===== src/rtl/pc_fetch_unit.sv =====
// Program counter and instruction fetch over a req/ack memory handshake.
// Optional PC_FETCH_STATS_EN adds accept and redirect counters.
`timescale 1ns/100ps
module pc_fetch_unit #(
    parameter logic [31:0] RESET_PC       = 32'h0000_0000,
    parameter int unsigned TIMEOUT_CYCLES = 16
) (
    input  logic        clk,
    input  logic        rst_n,
    output logic        imem_req,
    output logic [31:0] imem_addr,
    input  logic        imem_ack,
    input  logic [31:0] imem_rdata,
    output logic        instr_valid,
    input  logic        instr_ready,
    output logic [31:0] instr,
    output logic [31:0] pc,
    output logic [31:0] pc_plus4,
    input  logic        br_taken,
    input  logic [15:0] br_offset,
    input  logic        jmp,
    input  logic [25:0] jmp_index,
    input  logic        jr,
    input  logic [31:0] jr_addr,
`ifdef PC_FETCH_STATS_EN
    output logic [31:0] stat_fetches,
    output logic [31:0] stat_redirects,
`endif
    output logic        fetch_err
);

    localparam logic [2:0] S_IDLE = 3'd0;
    localparam logic [2:0] S_REQ  = 3'd1;
    localparam logic [2:0] S_WAIT = 3'd2;
    localparam logic [2:0] S_HOLD = 3'd3;
    localparam logic [2:0] S_ERR  = 3'd4;

    logic [2:0]  state;
    logic [31:0] tcnt;
    logic [31:0] next_pc;
    logic [31:0] br_tgt;
    logic        accept;
    logic        misalign;
    logic        timeout_hit;

    // Handshake outputs follow state so reset drops imem_req immediately.
    assign imem_req    = (state == S_REQ) || (state == S_WAIT);
    assign imem_addr   = pc;
    assign instr_valid = (state == S_HOLD);
    assign fetch_err   = (state == S_ERR);
    assign pc_plus4    = pc + 32'd4;
    assign accept      = instr_valid & instr_ready;
    assign misalign    = jr & (jr_addr[1:0] != 2'b00);
    assign br_tgt      = pc_plus4 + {{14{br_offset[15]}}, br_offset, 2'b00};
    assign timeout_hit = (TIMEOUT_CYCLES != 0) &&
                         (tcnt == TIMEOUT_CYCLES - 1);

    always_comb begin
        next_pc = pc_plus4;
        priority case (1'b1)
            jr:       next_pc = jr_addr;
            jmp:      next_pc = {pc_plus4[31:28], jmp_index, 2'b00};
            br_taken: next_pc = br_tgt;
            default:  next_pc = pc_plus4;
        endcase
    end

    always_ff @(posedge clk or negedge rst_n) begin
        if (!rst_n) begin
            state <= S_IDLE;
            pc    <= RESET_PC;
            instr <= '0;
            tcnt  <= '0;
        end else begin
            unique case (state)
                S_IDLE: state <= S_REQ;
                S_REQ: begin
                    tcnt <= '0;
                    if (imem_ack) begin
                        instr <= imem_rdata;
                        state <= S_HOLD;
                    end else begin
                        state <= S_WAIT;
                    end
                end
                S_WAIT: begin
                    if (imem_ack) begin
                        instr <= imem_rdata;
                        state <= S_HOLD;
                    end else if (timeout_hit) begin
                        state <= S_ERR;
                    end else begin
                        tcnt <= tcnt + 32'd1;
                    end
                end
                S_HOLD: begin
                    if (accept) begin
                        if (misalign) begin
                            state <= S_ERR;
                        end else begin
                            pc    <= next_pc;
                            state <= S_REQ;
                        end
                    end
                end
                S_ERR:   state <= S_ERR;
                default: state <= S_ERR;
            endcase
        end
    end

`ifdef PC_FETCH_STATS_EN
    always_ff @(posedge clk or negedge rst_n) begin
        if (!rst_n) begin
            stat_fetches   <= '0;
            stat_redirects <= '0;
        end else if (accept) begin
            stat_fetches <= stat_fetches + 32'd1;
            if (next_pc != pc_plus4) begin
                stat_redirects <= stat_redirects + 32'd1;
            end
        end
    end
`endif

endmodule


===== config.mk =====
export PLATFORM = ihp-sg13g2
export DESIGN_NAME = pc_fetch_unit
export DESIGN_NICKNAME = d
export VERILOG_FILES = /design/src/rtl/pc_fetch_unit.sv
export SDC_FILE = /design/constraint.sdc
export NUM_CORES = 1
export LEC_CHECK = 0
export BUFFER_PORTS_ARGS = -buffer_cell sg13g2_buf_4
export CAP_MARGIN = 40
export CORE_MARGIN = 24
export CORE_UTILIZATION = 56
export DETAILED_ROUTE_END_ITERATION = 7
export GPL_ROUTABILITY_DRIVEN = 0
export GPL_TIMING_DRIVEN = 0
export PLACE_DENSITY = 0.84
export SLEW_MARGIN = 0
export SYNTH_ARGS = -nofsm -noshare
export SYNTH_HDL_FRONTEND = slang
export SYNTH_SLANG_ARGS = --single-unit

===== constraint.sdc =====
create_clock -name clk -period 6.3 [get_ports clk]
set_input_delay 0 -clock clk [delete_from_list [all_inputs] [get_ports clk]]
set_output_delay 0 -clock clk [all_outputs]
set_load 0.1 [all_outputs]

Word-level counts from Yosys, hierarchy flattened. Cells that the tools add are included.

Mux-type cells: 12. $add $sub $neg: 3. Bitwise logic cells: 3. Equality and inequality tests: 9. Reductions and logical operators: 9.

Operators with widths (number): 32-bit two-way mux (5); 32-bit one-hot mux with 2 select lines (1); 32-bit by 1-bit adder with 32-bit output (second input constant) (1); 32-bit by 3-bit adder with 32-bit output (second input constant) (1); 32-bit adder (1); 32-bit by 4-bit equality test with 1-bit output (second input constant) (1); 3-bit two-way mux (4); 3-bit one-hot mux with 4 select lines (1); 3-bit by 2-bit equality test with 1-bit output (second input constant) (2); 3-bit AND reduction (2); 2-bit inequality test (second input constant) (2); 2-bit AND reduction (2); 2-bit nonzero test (2); 3-bit by 1-bit equality test with 1-bit output (second input constant) (1); 3-bit equality test (second input constant) (1); 3-bit logical NOT (1); 3-bit inequality test (second input constant) (1); 1-bit AND (2); 2-bit by 1-bit inequality test with 1-bit output (second input constant) (1); 2-bit OR reduction (1); 1-bit logical OR (1); 1-bit two-way mux (1); 1-bit inverter (1).

Word-level logic and storage cells: 40. Flip-flop bits (word level): 99. Input bits: 113.

Logic depth before layout (Yosys ltp). Gate-level depths: netlist of run 1.

Word-level depth: 5. Depth in mapped cells: 20.

Worst setup path before layout of run 1. Ideal clock, no wire load.

Kind: reg-to-reg. Start point: register pc[9], in the netlist imem_addr[9]. End point: register pc[28], in the netlist imem_addr[28]. Setup slack: 2.853 ns. Library setup time: 0.132 ns. Clock period less this slack: 3.447 ns. Required time: 6.168 ns. Path buffers: 3. Arrival: 3.315 ns. Stages on the path, launching flop included: 17. Path through: dfrbpq_1 > buf_8 > nand4_1 > nor3_2 > buf_2 > xnor2_1 > and2_1 > nor2_1 > a221oi_1 > a221oi_1 > a21o_1 > or4_1 > buf_4 > a221oi_1 > xor2_1 > or4_1 > nand4_1.

Word-level cells in the longest chain between the ends: 5.

Ends and longest elaborated chain: start: declaration (line 17) `output logic [31:0] pc,`; start signal: assignment (line 101) `pc <= next_pc;`; 32-bit by 3-bit adder with 32-bit output (line 51) `assign pc_plus4 = pc + 32'd4;`; via pc_plus4[14] (line 18) `output logic [31:0] pc_plus4,`; 32-bit adder (line 54) `assign br_tgt = pc_plus4 + {{14{br_offset[15]}}, br_offset, 2'b00};`; 32-bit two-way mux (3 in series) (line 60) `priority case (1'b1)`.

The timed path passes the listed nets, and every way through them passes these cells. A chain may end at the register's enable or synchronous reset.

Final worst setup path of run 1.
Start point: register pc[3], in the netlist imem_addr[3]. End point: register pc[21], in the netlist imem_addr[21].

Word-level cells in the longest chain between the ends: 5.

Ends and longest elaborated chain (line): 32-bit by 3-bit adder with 32-bit output (*) (51); 32-bit adder (54); 32-bit two-way mux (*) (3 in series) (60).

Mark *: on every way between the ends. The rest lies on a longest branch, timed or not.

==> key figures, run 1 <==
Status
  – Outcome: finished, violations left
  – Failing checks: max-fanout violations

Global routing
  – GRT Total Usage: 14.25%
  – Initial antenna violation count: 0
  – Vias in the first global route: 9089
  – First-pass GRT wire length: 68490 um
  – Total grt overflow: 0
  – Largest net degree at the start of global routing: 17

Floorplan
  – Core area: 24620 um2
  – Tap cells: 0
  – # IOs: 244
  – Initial core utilization: 57.50%
  – Die H: 207 um
  – Die area: 42850 um2
  – Placement Rows: 41
  – Die Wd: 207 um

Clock tree
  – Bufs on Longest Clock Path: 2
  – Clk Latency, worst-skew pair: 0.30 ns
  – CTS clock-pin slew for the worst setup and hold paths: 0.03 ns
  – Post_cts resized: 0
  – Clk sink count: 99
  – H-Tree Level Count: 4
  – Setup Fix Bufs, Post-CTS: 0
  – CTS root buf: buf_8
  – CTS tree: built
  – Total CTS buffers: 17

Power and ir drop
  – Pwr Total: 1578 uW
  – Leak pwr: 0.4683 uW
  – Worst vdd ir: 2447 uV
  – PwrDens: 79.33 nW/um2

Worst setup path
  – CP peak stage delay: 0.39 ns
  – WP data required: 6.48 ns
  – Worst endpoint data arrival time: 4.04 ns
  – Worst path bufs/invs: 9
  – Crit-path max FO: 8
  – Crit path kind: flop to flop
  – CP delay by family, top: buffers and inverters
  – Kind of start point of the critical path: flop
  – Cell chain of the critical path: buf_4 > buf_1 > and4_1 > buf_4 > buf_1 > and2_1 > buf_2 > a221oi_1 > a21o_1 > a221oi_1 > buf_1 > a21oi_1 > a221oi_1 > a21o_1 > buf_2 > buf_1 > and4_1 > a22oi_1 > nor2_1 > mux2_1 > nor3_1 > dlygate4sd3_1
  – Worst path slowest cell: dlygate4sd3_1
  – CP Capture Type: flop
  – Crit-path most repeated cell: buf_1

Placement
  – Pre-CTS setup slack: 3.010 ns
  – Input/output buffers: 228
  – Final HPWL DP: 35190 um

Logic synthesis
  – Area contributors post-synth: dfrbpq_1, xnor2_1, mux2_1
  – Ys Warns: 1
  – Largest family of logic cells by synthesized area: simple AND/OR/NAND/NOR gates
  – Xor/xnor share of the synthesized area: 9.638%
  – Post-synth top area cell: dfrbpq_1
  – Simple-gate share of the synthesized area: 26.67%
  – Syn nets: 1159
  – Syn avg cell area: 13.54 um2
  – Unique cell type count in the Yosys netlist: 32
  – Post-synthesis mux area share: 6.152%
  – Top cell type's share of synthesized area: 34.26%
  – Sequential share of the synthesized area: 34.26%
  – Seq cells post-synth: 99
  – Synthesized area: 14160 um2
  – Synth Instances: 1046
  – Complex-gate fraction of the synthesized area: 14.18%

Detailed routing
  – Routed vias: 9390
  – Vias per inst: 6.512
  – Avg WL per Cell: 32.33 um
  – Initial DRC count: 994
  – DR WL Metal3: 20820 um
  – Post-route ant nets: 0
  – DRC Markers: 0
  – Metal2 WL: 22040 um
  – Post-Route WL: 46610 um
  – Metal4 WL: 3565 um
  – 1st-pass router iterations: 5

Timing
  – Slew headroom: 82.27%
  – Setup Skew: 0.007743 ns
  – Post-layout min period: 3.859 ns
  – Final setup fails: 0
  – Slew Viols, Final: 0
  – Setup TNS: 0 ns
  – Hold Fails Final Rpt: 0
  – Max Clock Freq: 0.2591 GHz
  – Worst Slack Setup Final: 2.441 ns
  – RSZ-0062 raised after global routing: no
  – Worst Max-Slew Pin Slew: 0.4446 ns
  – Final Cycle Share: 61.25%
  – Pins over their fanout limit: 1

Flow run
  – Max-cap viol count: 0

Cells and area
  – Area grow syn2layout: 40.54%
  – Ant diodes: 0
  – Fillcell total: 1010
  – Nets@finish: 1544
  – Layout cell share with drive strength beyond 1: 18.59%
  – Final core occ: 80.80%

Worst hold path
  – Worst hold path class: input pin to flop
cells in the final DEF, fill, tap and decap left out, types with 21 or more instances in the layout:
cell	n
buf_1	185
buf_4	232
and2_1	32
nand4_1	21
a221oi_1	21
a21oi_1	55
nor3_1	34
nor2_1	107
dlygate4sd3_1	67
dfrbpq_1	99
mux2_1	48
xor2_1	24
o21ai_1	91
nand3_1	47
nor4_1	26
inv_1	54
xnor2_1	70
nand2_1	93
timing repair:
action                                  CTS  global route
endpoints found under the hold margin    58             0
endpoints found under the setup margin    0             0
hold buffers                             67             0
sequential cells by signal, indices dropped and copies added, names as in the netlist:
signal     count
tcnt          32
imem_addr     32
instr         32
state          3
cell usage after synthesis:
| library cell | n |
|---|---|
| a221oi_1 | 21 |
| xnor2_1 | 70 |
| buf_2 | 12 |
| xor2_1 | 24 |
| buf_1 | 114 |
| nor3_1 | 34 |
| or2_1 | 15 |
| or3_1 | 3 |
| nand4_1 | 21 |
| nand2_1 | 93 |
| and3_1 | 4 |
| a21o_1 | 17 |
| a22oi_1 | 15 |
| nor3_2 | 1 |
| and4_1 | 9 |
| mux2_1 | 48 |
| nor4_1 | 26 |
| o21ai_1 | 91 |
| nand3_1 | 47 |
| nand2b_1 | 15 |
| buf_8 | 3 |
| nor2b_1 | 13 |
| and2_1 | 32 |
| nand2b_2 | 1 |
| nor2_2 | 2 |
| nand3b_1 | 3 |
| nor2_1 | 107 |
| dfrbpq_1 | 99 |
| inv_1 | 41 |
| a21oi_1 | 55 |
| buf_4 | 4 |
| or4_1 | 6 |
cells by family after synthesis:
kind of cell	after synthesis
AOI/OAI and AO/OA	199
xor gates and xnor gates	94
buffers and inverters	174
DFF	99
muxes	48
and+or+nand+nor	432
area by class of cell:
type / count / area, um2 / area share, %
buffer: 133 / 1065 / 5.353
clock buffer: 17 / 749.3 / 3.766
clock inverter: 13 / 70.76 / 0.3556
inverter: 41 / 223.2 / 1.122
multi-input combinational: 773 / 8020 / 40.31
sequential: 99 / 4850 / 24.38
timing repair buffer: 366 / 4919 / 24.72
stage by stage:
step | instances | instance area [um2] | hold slack (ns)
detailed placement | 1345 | 17980 | 0.1955
global placement | 1274 | 17470 | 0.2025
global route | 1442 | 19900 | 0.01817
CTS | 1442 | 19900 | 0.002191
finish | 1442 | 19900 | 0.008193
floorplan | 1046 | 14160 | 0.09701
per-layer routing:
metal / global-route usage, % / share of wire, %
Metal3: 22.42 / 45
Metal4: 1.157 / 7.6
Metal5: 0 / 0.40
Metal2: 34.87 / 47
worst min-delay path, delay by kind of cell:
family / cells / cell delay (ns)
buffers and inverters: 2 / 0.09
AOI/OAI and AO/OA: 3 / 0.18
path summary, 6_finish.rpt:
check,from,to,slack (ns),cells after the start
max,imem_addr[3]$_DFFE_PN0P_,imem_addr[21]$_DFFE_PN0P_,2.44,22
min,jr_addr[15],imem_addr[15]$_DFFE_PN0P_,0.008,5
max reg2reg,imem_addr[3]$_DFFE_PN0P_,imem_addr[21]$_DFFE_PN0P_,2.44,22
min reg2reg,imem_addr[1]$_DFFE_PN0P_,imem_addr[1]$_DFFE_PN0P_,0.30,1
max in group asynchronous,rst_n,instr[12]$_DFFE_PN0P_,5.40,5
min in group asynchronous,rst_n,tcnt[9]$_DFFE_PN0P_,0.15,2
where the power goes:
part | switching [uW] | internal (uW)
Sequential | 0.0000000234 | 840
Combinational | 69.6 | 75.9
Clock | 207 | 386
Total | 276 | 1300
(Power assumes the default switching activity.)
==> inputs of run 2 (changes only) <==
Settings changed: CORE_UTILIZATION 56 to 55, PLACE_DENSITY 0.84 to 0.83.
Clock period 6.3 ns to 3.8 ns, I/O delays scaled along.
==> run 2 against run 1 <==
Effect of this change:
- global-route usage is 0.057 points higher
- count of clock-buffer cells in the layout stayed put
- the flow still finishes with violations (max-fanout violations)
- largest cell class unchanged
- die area is 1.4% higher
- setup slack worse by 2.3 ns
- first-iteration DRC count is 14% lower
- clock power is 67% higher
- total power is 66% higher
- sequential cell count stayed put
- clock skew is 0.012 ns higher
- cell area is 0.29% higher
- sequential power is 65% higher
==> key figures, run 2 (synthesis results as in run 1) <==
Detailed routing
  – Post-Route WL: 47460 um
  – Initial DRC count: 855
  – 1st-pass router iterations: 5
  – Avg WL per Cell: 32.80 um
  – Metal2 WL: 22680 um
  – DRC Markers: 0
  – Vias per inst: 6.596
  – DR WL Metal3: 20910 um
  – Metal4 WL: 3643 um
  – Post-route ant nets: 0
  – Routed vias: 9544

Floorplan
  – Die H: 208.4 um
  – Tap cells: 0
  – Core area: 24850 um2
  – Placement Rows: 41
  – # IOs: 244
  – Die area: 43450 um2
  – Initial core utilization: 56.98%
  – Die Wd: 208.4 um

Cells and area
  – Ant diodes: 0
  – Area grow syn2layout: 40.95%
  – Nets@finish: 1549
  – Most frequent cells in the layout: buf_4, buf_1, nor2_1
  – Most common cell after layout, fill and taps aside: buf_4
  – Layout cell share with drive strength beyond 1: 18.80%

Power and ir drop
  – Leak pwr: 0.4960 uW
  – Worst vdd ir: 12770 uV
  – PwrDens: 131.5 nW/um2

Worst setup path
  – Worst r2r path cells: 22
  – Crit-path most repeated cell: buf_2
  – R2R Setup Slk: 0.16 ns
  – R2r startpoint: imem_addr[3]$_DFFE_PN0P_
  – RR Endpoint: imem_addr[21]$_DFFE_PN0P_
  – Worst path slowest cell: dlygate4sd3_1
  – Crit-path max FO: 8
  – Cell chain of the critical path: buf_4 > buf_2 > and4_1 > buf_4 > buf_2 > and2_1 > buf_2 > a221oi_1 > a21o_1 > a221oi_1 > buf_2 > a21oi_1 > a221oi_1 > a21o_1 > buf_2 > buf_1 > and4_1 > a22oi_1 > nor2_1 > mux2_1 > nor3_1 > dlygate4sd3_1
  – WP data required: 3.98 ns
  – CP Capture Type: flop
  – Crit path kind: flop to flop
  – Kind of start point of the critical path: flop
  – CP peak stage delay: 0.39 ns
  – Worst endpoint data arrival time: 3.82 ns

Timing
  – Slew headroom: 82.83%
  – Max Clock Freq: 0.2747 GHz
  – Post-layout min period: 3.640 ns
  – Pins over their fanout limit: 1
  – Setup TNS: 0 ns
  – Setup Skew: 0.01934 ns
  – Slew Viols, Final: 0
  – Hold Fails Final Rpt: 0
  – RSZ-0062 raised after global routing: no
  – Fin Hold WS: 0.01240 ns
  – Worst Max-Slew Pin Slew: 0.4306 ns
  – Final setup fails: 0
  – Final Cycle Share: 95.79%

Global routing
  – GRT Total Usage: 14.30%
  – Initial antenna violation count: 0
  – First-pass GRT wire length: 69310 um
  – Vias in the first global route: 9057
  – Total grt overflow: 0
  – Largest net degree at the start of global routing: 17

Clock tree
  – Clk Latency, worst-skew pair: 0.31 ns
  – Clk sink count: 99
  – H-Tree Level Count: 4
  – CTS tree: built
  – CTS clock-pin slew for the worst setup and hold paths: 0.03 ns
  – Bufs on Longest Clock Path: 2
  – CTS root buf: buf_8
  – Total CTS buffers: 17

Worst hold path
  – Worst hold path class: input pin to flop
  – Hold endpoint: imem_addr[25]$_DFFE_PN0P_
  – Hold Startpoint: jmp_index[23]
  – Worst hold stages: 5

Placement
  – Final HPWL DP: 35200 um
  – Input/output buffers: 228

Flow run
  – Max-cap viol count: 0

Status
  – Outcome: finished, violations left
  – Failing checks: max-fanout violations
-- run 2: routing by layer --
layer | share of wire (%) | global-route usage [%]
Metal2 | 48 | 35.92
Metal3 | 44 | 22.04
Metal4 | 7.7 | 0.8607
Metal5 | 0.46 | 0
-- run 2: cell type report --
type	count	area (um2)
multi-input combinational	773	8020
inverter	41	223.2
clock inverter	13	70.76
fill	958	4892
sequential	99	4850
timing repair buffer	371	4975
clock buffer	17	749.3
buffer	133	1067
-- run 2: report_power, final --
part	total [uW]	switching (uW)	internal, uW
clock network	989	348	641
logic	242	115	127
registers	1390	0.0000000521	1390
total	2620	463	2160
-- run 2: repair_timing --
item                                   CTS  global route
setup endpoints to repair                0             5
setup buffers                            0             3
endpoints found under the hold margin   60             2
hold buffers                            66             2
gates resized for setup                  0             3
-- run 2: how the worst max path moves through the flow --
stage / endpoint / slack (ns) / startpoint
after global placement: imem_addr[28]$_DFFE_PN0P_ / 0.87 / imem_addr[9]$_DFFE_PN0P_
after CTS: imem_addr[20]$_DFFE_PN0P_ / 0.12 / imem_addr[3]$_DFFE_PN0P_
after detailed placement: imem_addr[21]$_DFFE_PN0P_ / 0.51 / imem_addr[3]$_DFFE_PN0P_
after global routing: imem_addr[21]$_DFFE_PN0P_ / 0.03 / imem_addr[3]$_DFFE_PN0P_
after floorplan: imem_addr[28]$_DFFE_PN0P_ / 0.35 / imem_addr[9]$_DFFE_PN0P_
final: imem_addr[21]$_DFFE_PN0P_ / 0.16 / imem_addr[3]$_DFFE_PN0P_
-- run 2: metrics by stage --
step	std cells	setup WS, ns	total power [uW]	area (um2)	utilization, %
floorplan	1046	0.3529	1488	14160	-
global placement	1274	0.8723	1581	17470	70.30
detailed placement	1346	0.5081	1595	17990	72.40
CTS	1442	0.1179	2614	19890	80.04
global route	1447	0.03100	2682	19950	80.31
finish	1447	0.1599	2624	19950	80.31
-- run 2: worst max-delay path, delay by kind of cell, from the launching register on --
family,cells,cell delay [ns]
and+or+nand+nor,5,0.71
DFF,1,0.23
AOI/OAI and AO/OA,7,1.00
muxes,1,0.19
buffers and inverters,9,1.39
==> inputs of run 3 (changes only) <==
Settings changed: CORE_ASPECT_RATIO set to 1.4.
==> run 3 against run 2 <==
Effect of this change:
- highest routed layer unchanged
- setup slack gained 0.051 ns
- largest cell class unchanged
- cell count shrank 0.21%
- critical path depth is the same
- cell area is 0.19% lower
- worst hold slack better by 0.0092 ns
- critical endpoint unchanged
- sequential cell count stayed put
- the run still ends with max-fanout violations unresolved
==> key figures, run 3 (synthesis results as in run 1) <==
Worst setup path
  – R2R Setup Slk: 0.21 ns
  – R2r startpoint: imem_addr[3]$_DFFE_PN0P_
  – Worst r2r path cells: 22
  – Kind of start point of the critical path: flop
  – CP Capture Type: flop
  – Crit path kind: flop to flop
  – Crit-path max FO: 8
  – RR Endpoint: imem_addr[21]$_DFFE_PN0P_
  – WP data required: 3.98 ns
  – Worst endpoint data arrival time: 3.76 ns

Clock tree
  – CTS root buf: buf_8
  – Total CTS buffers: 17
  – CTS clock-pin slew for the worst setup and hold paths: 0.03 ns
  – Clk Latency, worst-skew pair: 0.30 ns
  – H-Tree Level Count: 4
  – Bufs on Longest Clock Path: 2
  – Clk sink count: 99
  – CTS tree: built

Detailed routing
  – Metal4 WL: 4583 um
  – DR WL Metal3: 18370 um
  – Metal2 WL: 24210 um
  – DRC Markers: 0
  – Avg WL per Cell: 32.71 um
  – Routed vias: 9540
  – Initial DRC count: 791
  – Post-route ant nets: 0
  – Vias per inst: 6.607
  – Post-Route WL: 47230 um
  – 1st-pass router iterations: 5

Floorplan
  – Initial core utilization: 56.47%
  – Die Wd: 183.6 um
  – Placement Rows: 49
  – Tap cells: 0
  – Die H: 237.8 um
  – Core area: 25070 um2
  – Die area: 43670 um2
  – # IOs: 244

Cells and area
  – Seq. cell area: 4850 um2
  – Area grow syn2layout: 40.68%
  – Nets@finish: 1546
  – Fillcell total: 1059
  – Most common cell after layout, fill and taps aside: buf_4
  – Most frequent cells in the layout: buf_4, buf_1, nor2_1
  – Ant diodes: 0
  – Non-filler instance count after layout: 1444
  – Area of the multi-input gates: 8020 um2
  – Layout cell share with drive strength beyond 1: 18.91%

Timing
  – Pins over their fanout limit: 1
  – Setup TNS: 0 ns
  – Post-layout min period: 3.589 ns
  – Max Clock Freq: 0.2786 GHz
  – Worst Slack Setup Final: 0.2108 ns
  – Final Cycle Share: 94.45%
  – Slew headroom: 83.58%
  – Slew Viols, Final: 0
  – Final setup fails: 0
  – Hold Fails Final Rpt: 0
  – Worst Max-Slew Pin Slew: 0.4116 ns
  – Setup Skew: 0.01254 ns

Global routing
  – Vias in the first global route: 8963
  – GRT Total Usage: 14.21%
  – GR Util Metal4: 1.609%
  – Initial antenna violation count: 0
  – First-pass GRT wire length: 69470 um
  – Largest net degree at the start of global routing: 17
  – GR Layer Usage Metal2: 38.30%
  – Busiest grt layer: Metal2
  – Metal3 Use GR: 19.13%
  – Total grt overflow: 0

Power and ir drop
  – PwrDens: 131.2 nW/um2
  – Worst vdd ir: 2831 uV
  – Pwr Total: 2614 uW
  – Leak pwr: 0.4908 uW

Worst hold path
  – Hold Startpoint: jmp_index[8]
  – Worst hold path class: input pin to flop
  – Hold endpoint: imem_addr[10]$_DFFE_PN0P_
  – Worst hold stages: 5

Flow run
  – Max-cap viol count: 0

Status
  – Failing checks: max-fanout violations
  – Outcome: finished, violations left

Placement
  – Pre-CTS setup slack: 0.4556 ns
  – Final HPWL DP: 35900 um
  – Input/output buffers: 228
  – Placed cell count: 1346
==> run 3: changes by cell type in the layout (fill, tap and decap cells not counted), sizes merged <==
cell         previous run  this run
dlygate4sd3            68        66
buf                   453       452
==> run 3: how the worst max path moves through the flow <==
stage,startpoint,endpoint,slack (ns),cells past startpoint
global route,imem_addr[3]$_DFFE_PN0P_,imem_addr[21]$_DFFE_PN0P_,-0.009,22
CTS,imem_addr[3]$_DFFE_PN0P_,imem_addr[21]$_DFFE_PN0P_,0.09,22
finish,imem_addr[3]$_DFFE_PN0P_,imem_addr[21]$_DFFE_PN0P_,0.21,22
detailed placement,imem_addr[3]$_DFFE_PN0P_,imem_addr[21]$_DFFE_PN0P_,0.46,21
floorplan,imem_addr[9]$_DFFE_PN0P_,imem_addr[28]$_DFFE_PN0P_,0.35,16
global placement,imem_addr[9]$_DFFE_PN0P_,imem_addr[28]$_DFFE_PN0P_,0.80,16
==> run 3: final cells by class <==
class	instances	area share [%]
plain buffers	133	5.357
clock buffers	17	3.762
clock inverters	13	0.3553
inverters	41	1.121
multi-input cells	773	40.27
flip-flops and latches	99	24.35
repair buffers	368	24.79
==> run 3: worst max-delay path, stage by stage (launching register included) <==
cell and delay [ns]:
dfrbpq_1 0.25, buf_4 0.14, buf_2 0.13, and4_1 0.19
buf_4 0.10, buf_2 0.12, and2_1 0.11, buf_2 0.11
a221oi_1 0.08, a21o_1 0.14, a221oi_1 0.15, buf_2 0.14
a21oi_1 0.13, a221oi_1 0.21, a21o_1 0.15, buf_2 0.11
buf_2 0.13, and4_1 0.21, a22oi_1 0.08, nor2_1 0.10
mux2_1 0.18, nor3_1 0.11, dlygate4sd3_1 0.40
==> run 3: routing by layer <==
metal / share of wire (%) / up-vias
Metal3: 39 / 624
Metal5: 0.12 / -
Metal4: 9.7 / 12
Metal2: 51 / 4497
Metal1: - / 4407
==> run 3: power breakdown <==
part / internal (uW) / switching [uW]
combinational: 125 / 114
clock: 641 / 342
sequential: 1390 / 0.0000000345
==> run 3: through the flow <==
step / instance area, um2 / util (%) / hold WS (ns)
after floorplan: 14160 / - / 0.09701
after global placement: 17470 / 69.67 / 0.1981
after detailed placement: 17990 / 71.75 / 0.1983
after CTS: 19890 / 79.32 / 0.007883
after global routing: 19920 / 79.44 / 0.006559
final: 19920 / 79.44 / 0.02159
==> run 3: timing repair <==
action	CTS	global route
setup buffers	0	2
hold buffers	66	0
setup endpoints to repair	0	5
resized for setup	0	4
endpoints found under the hold margin	59	0
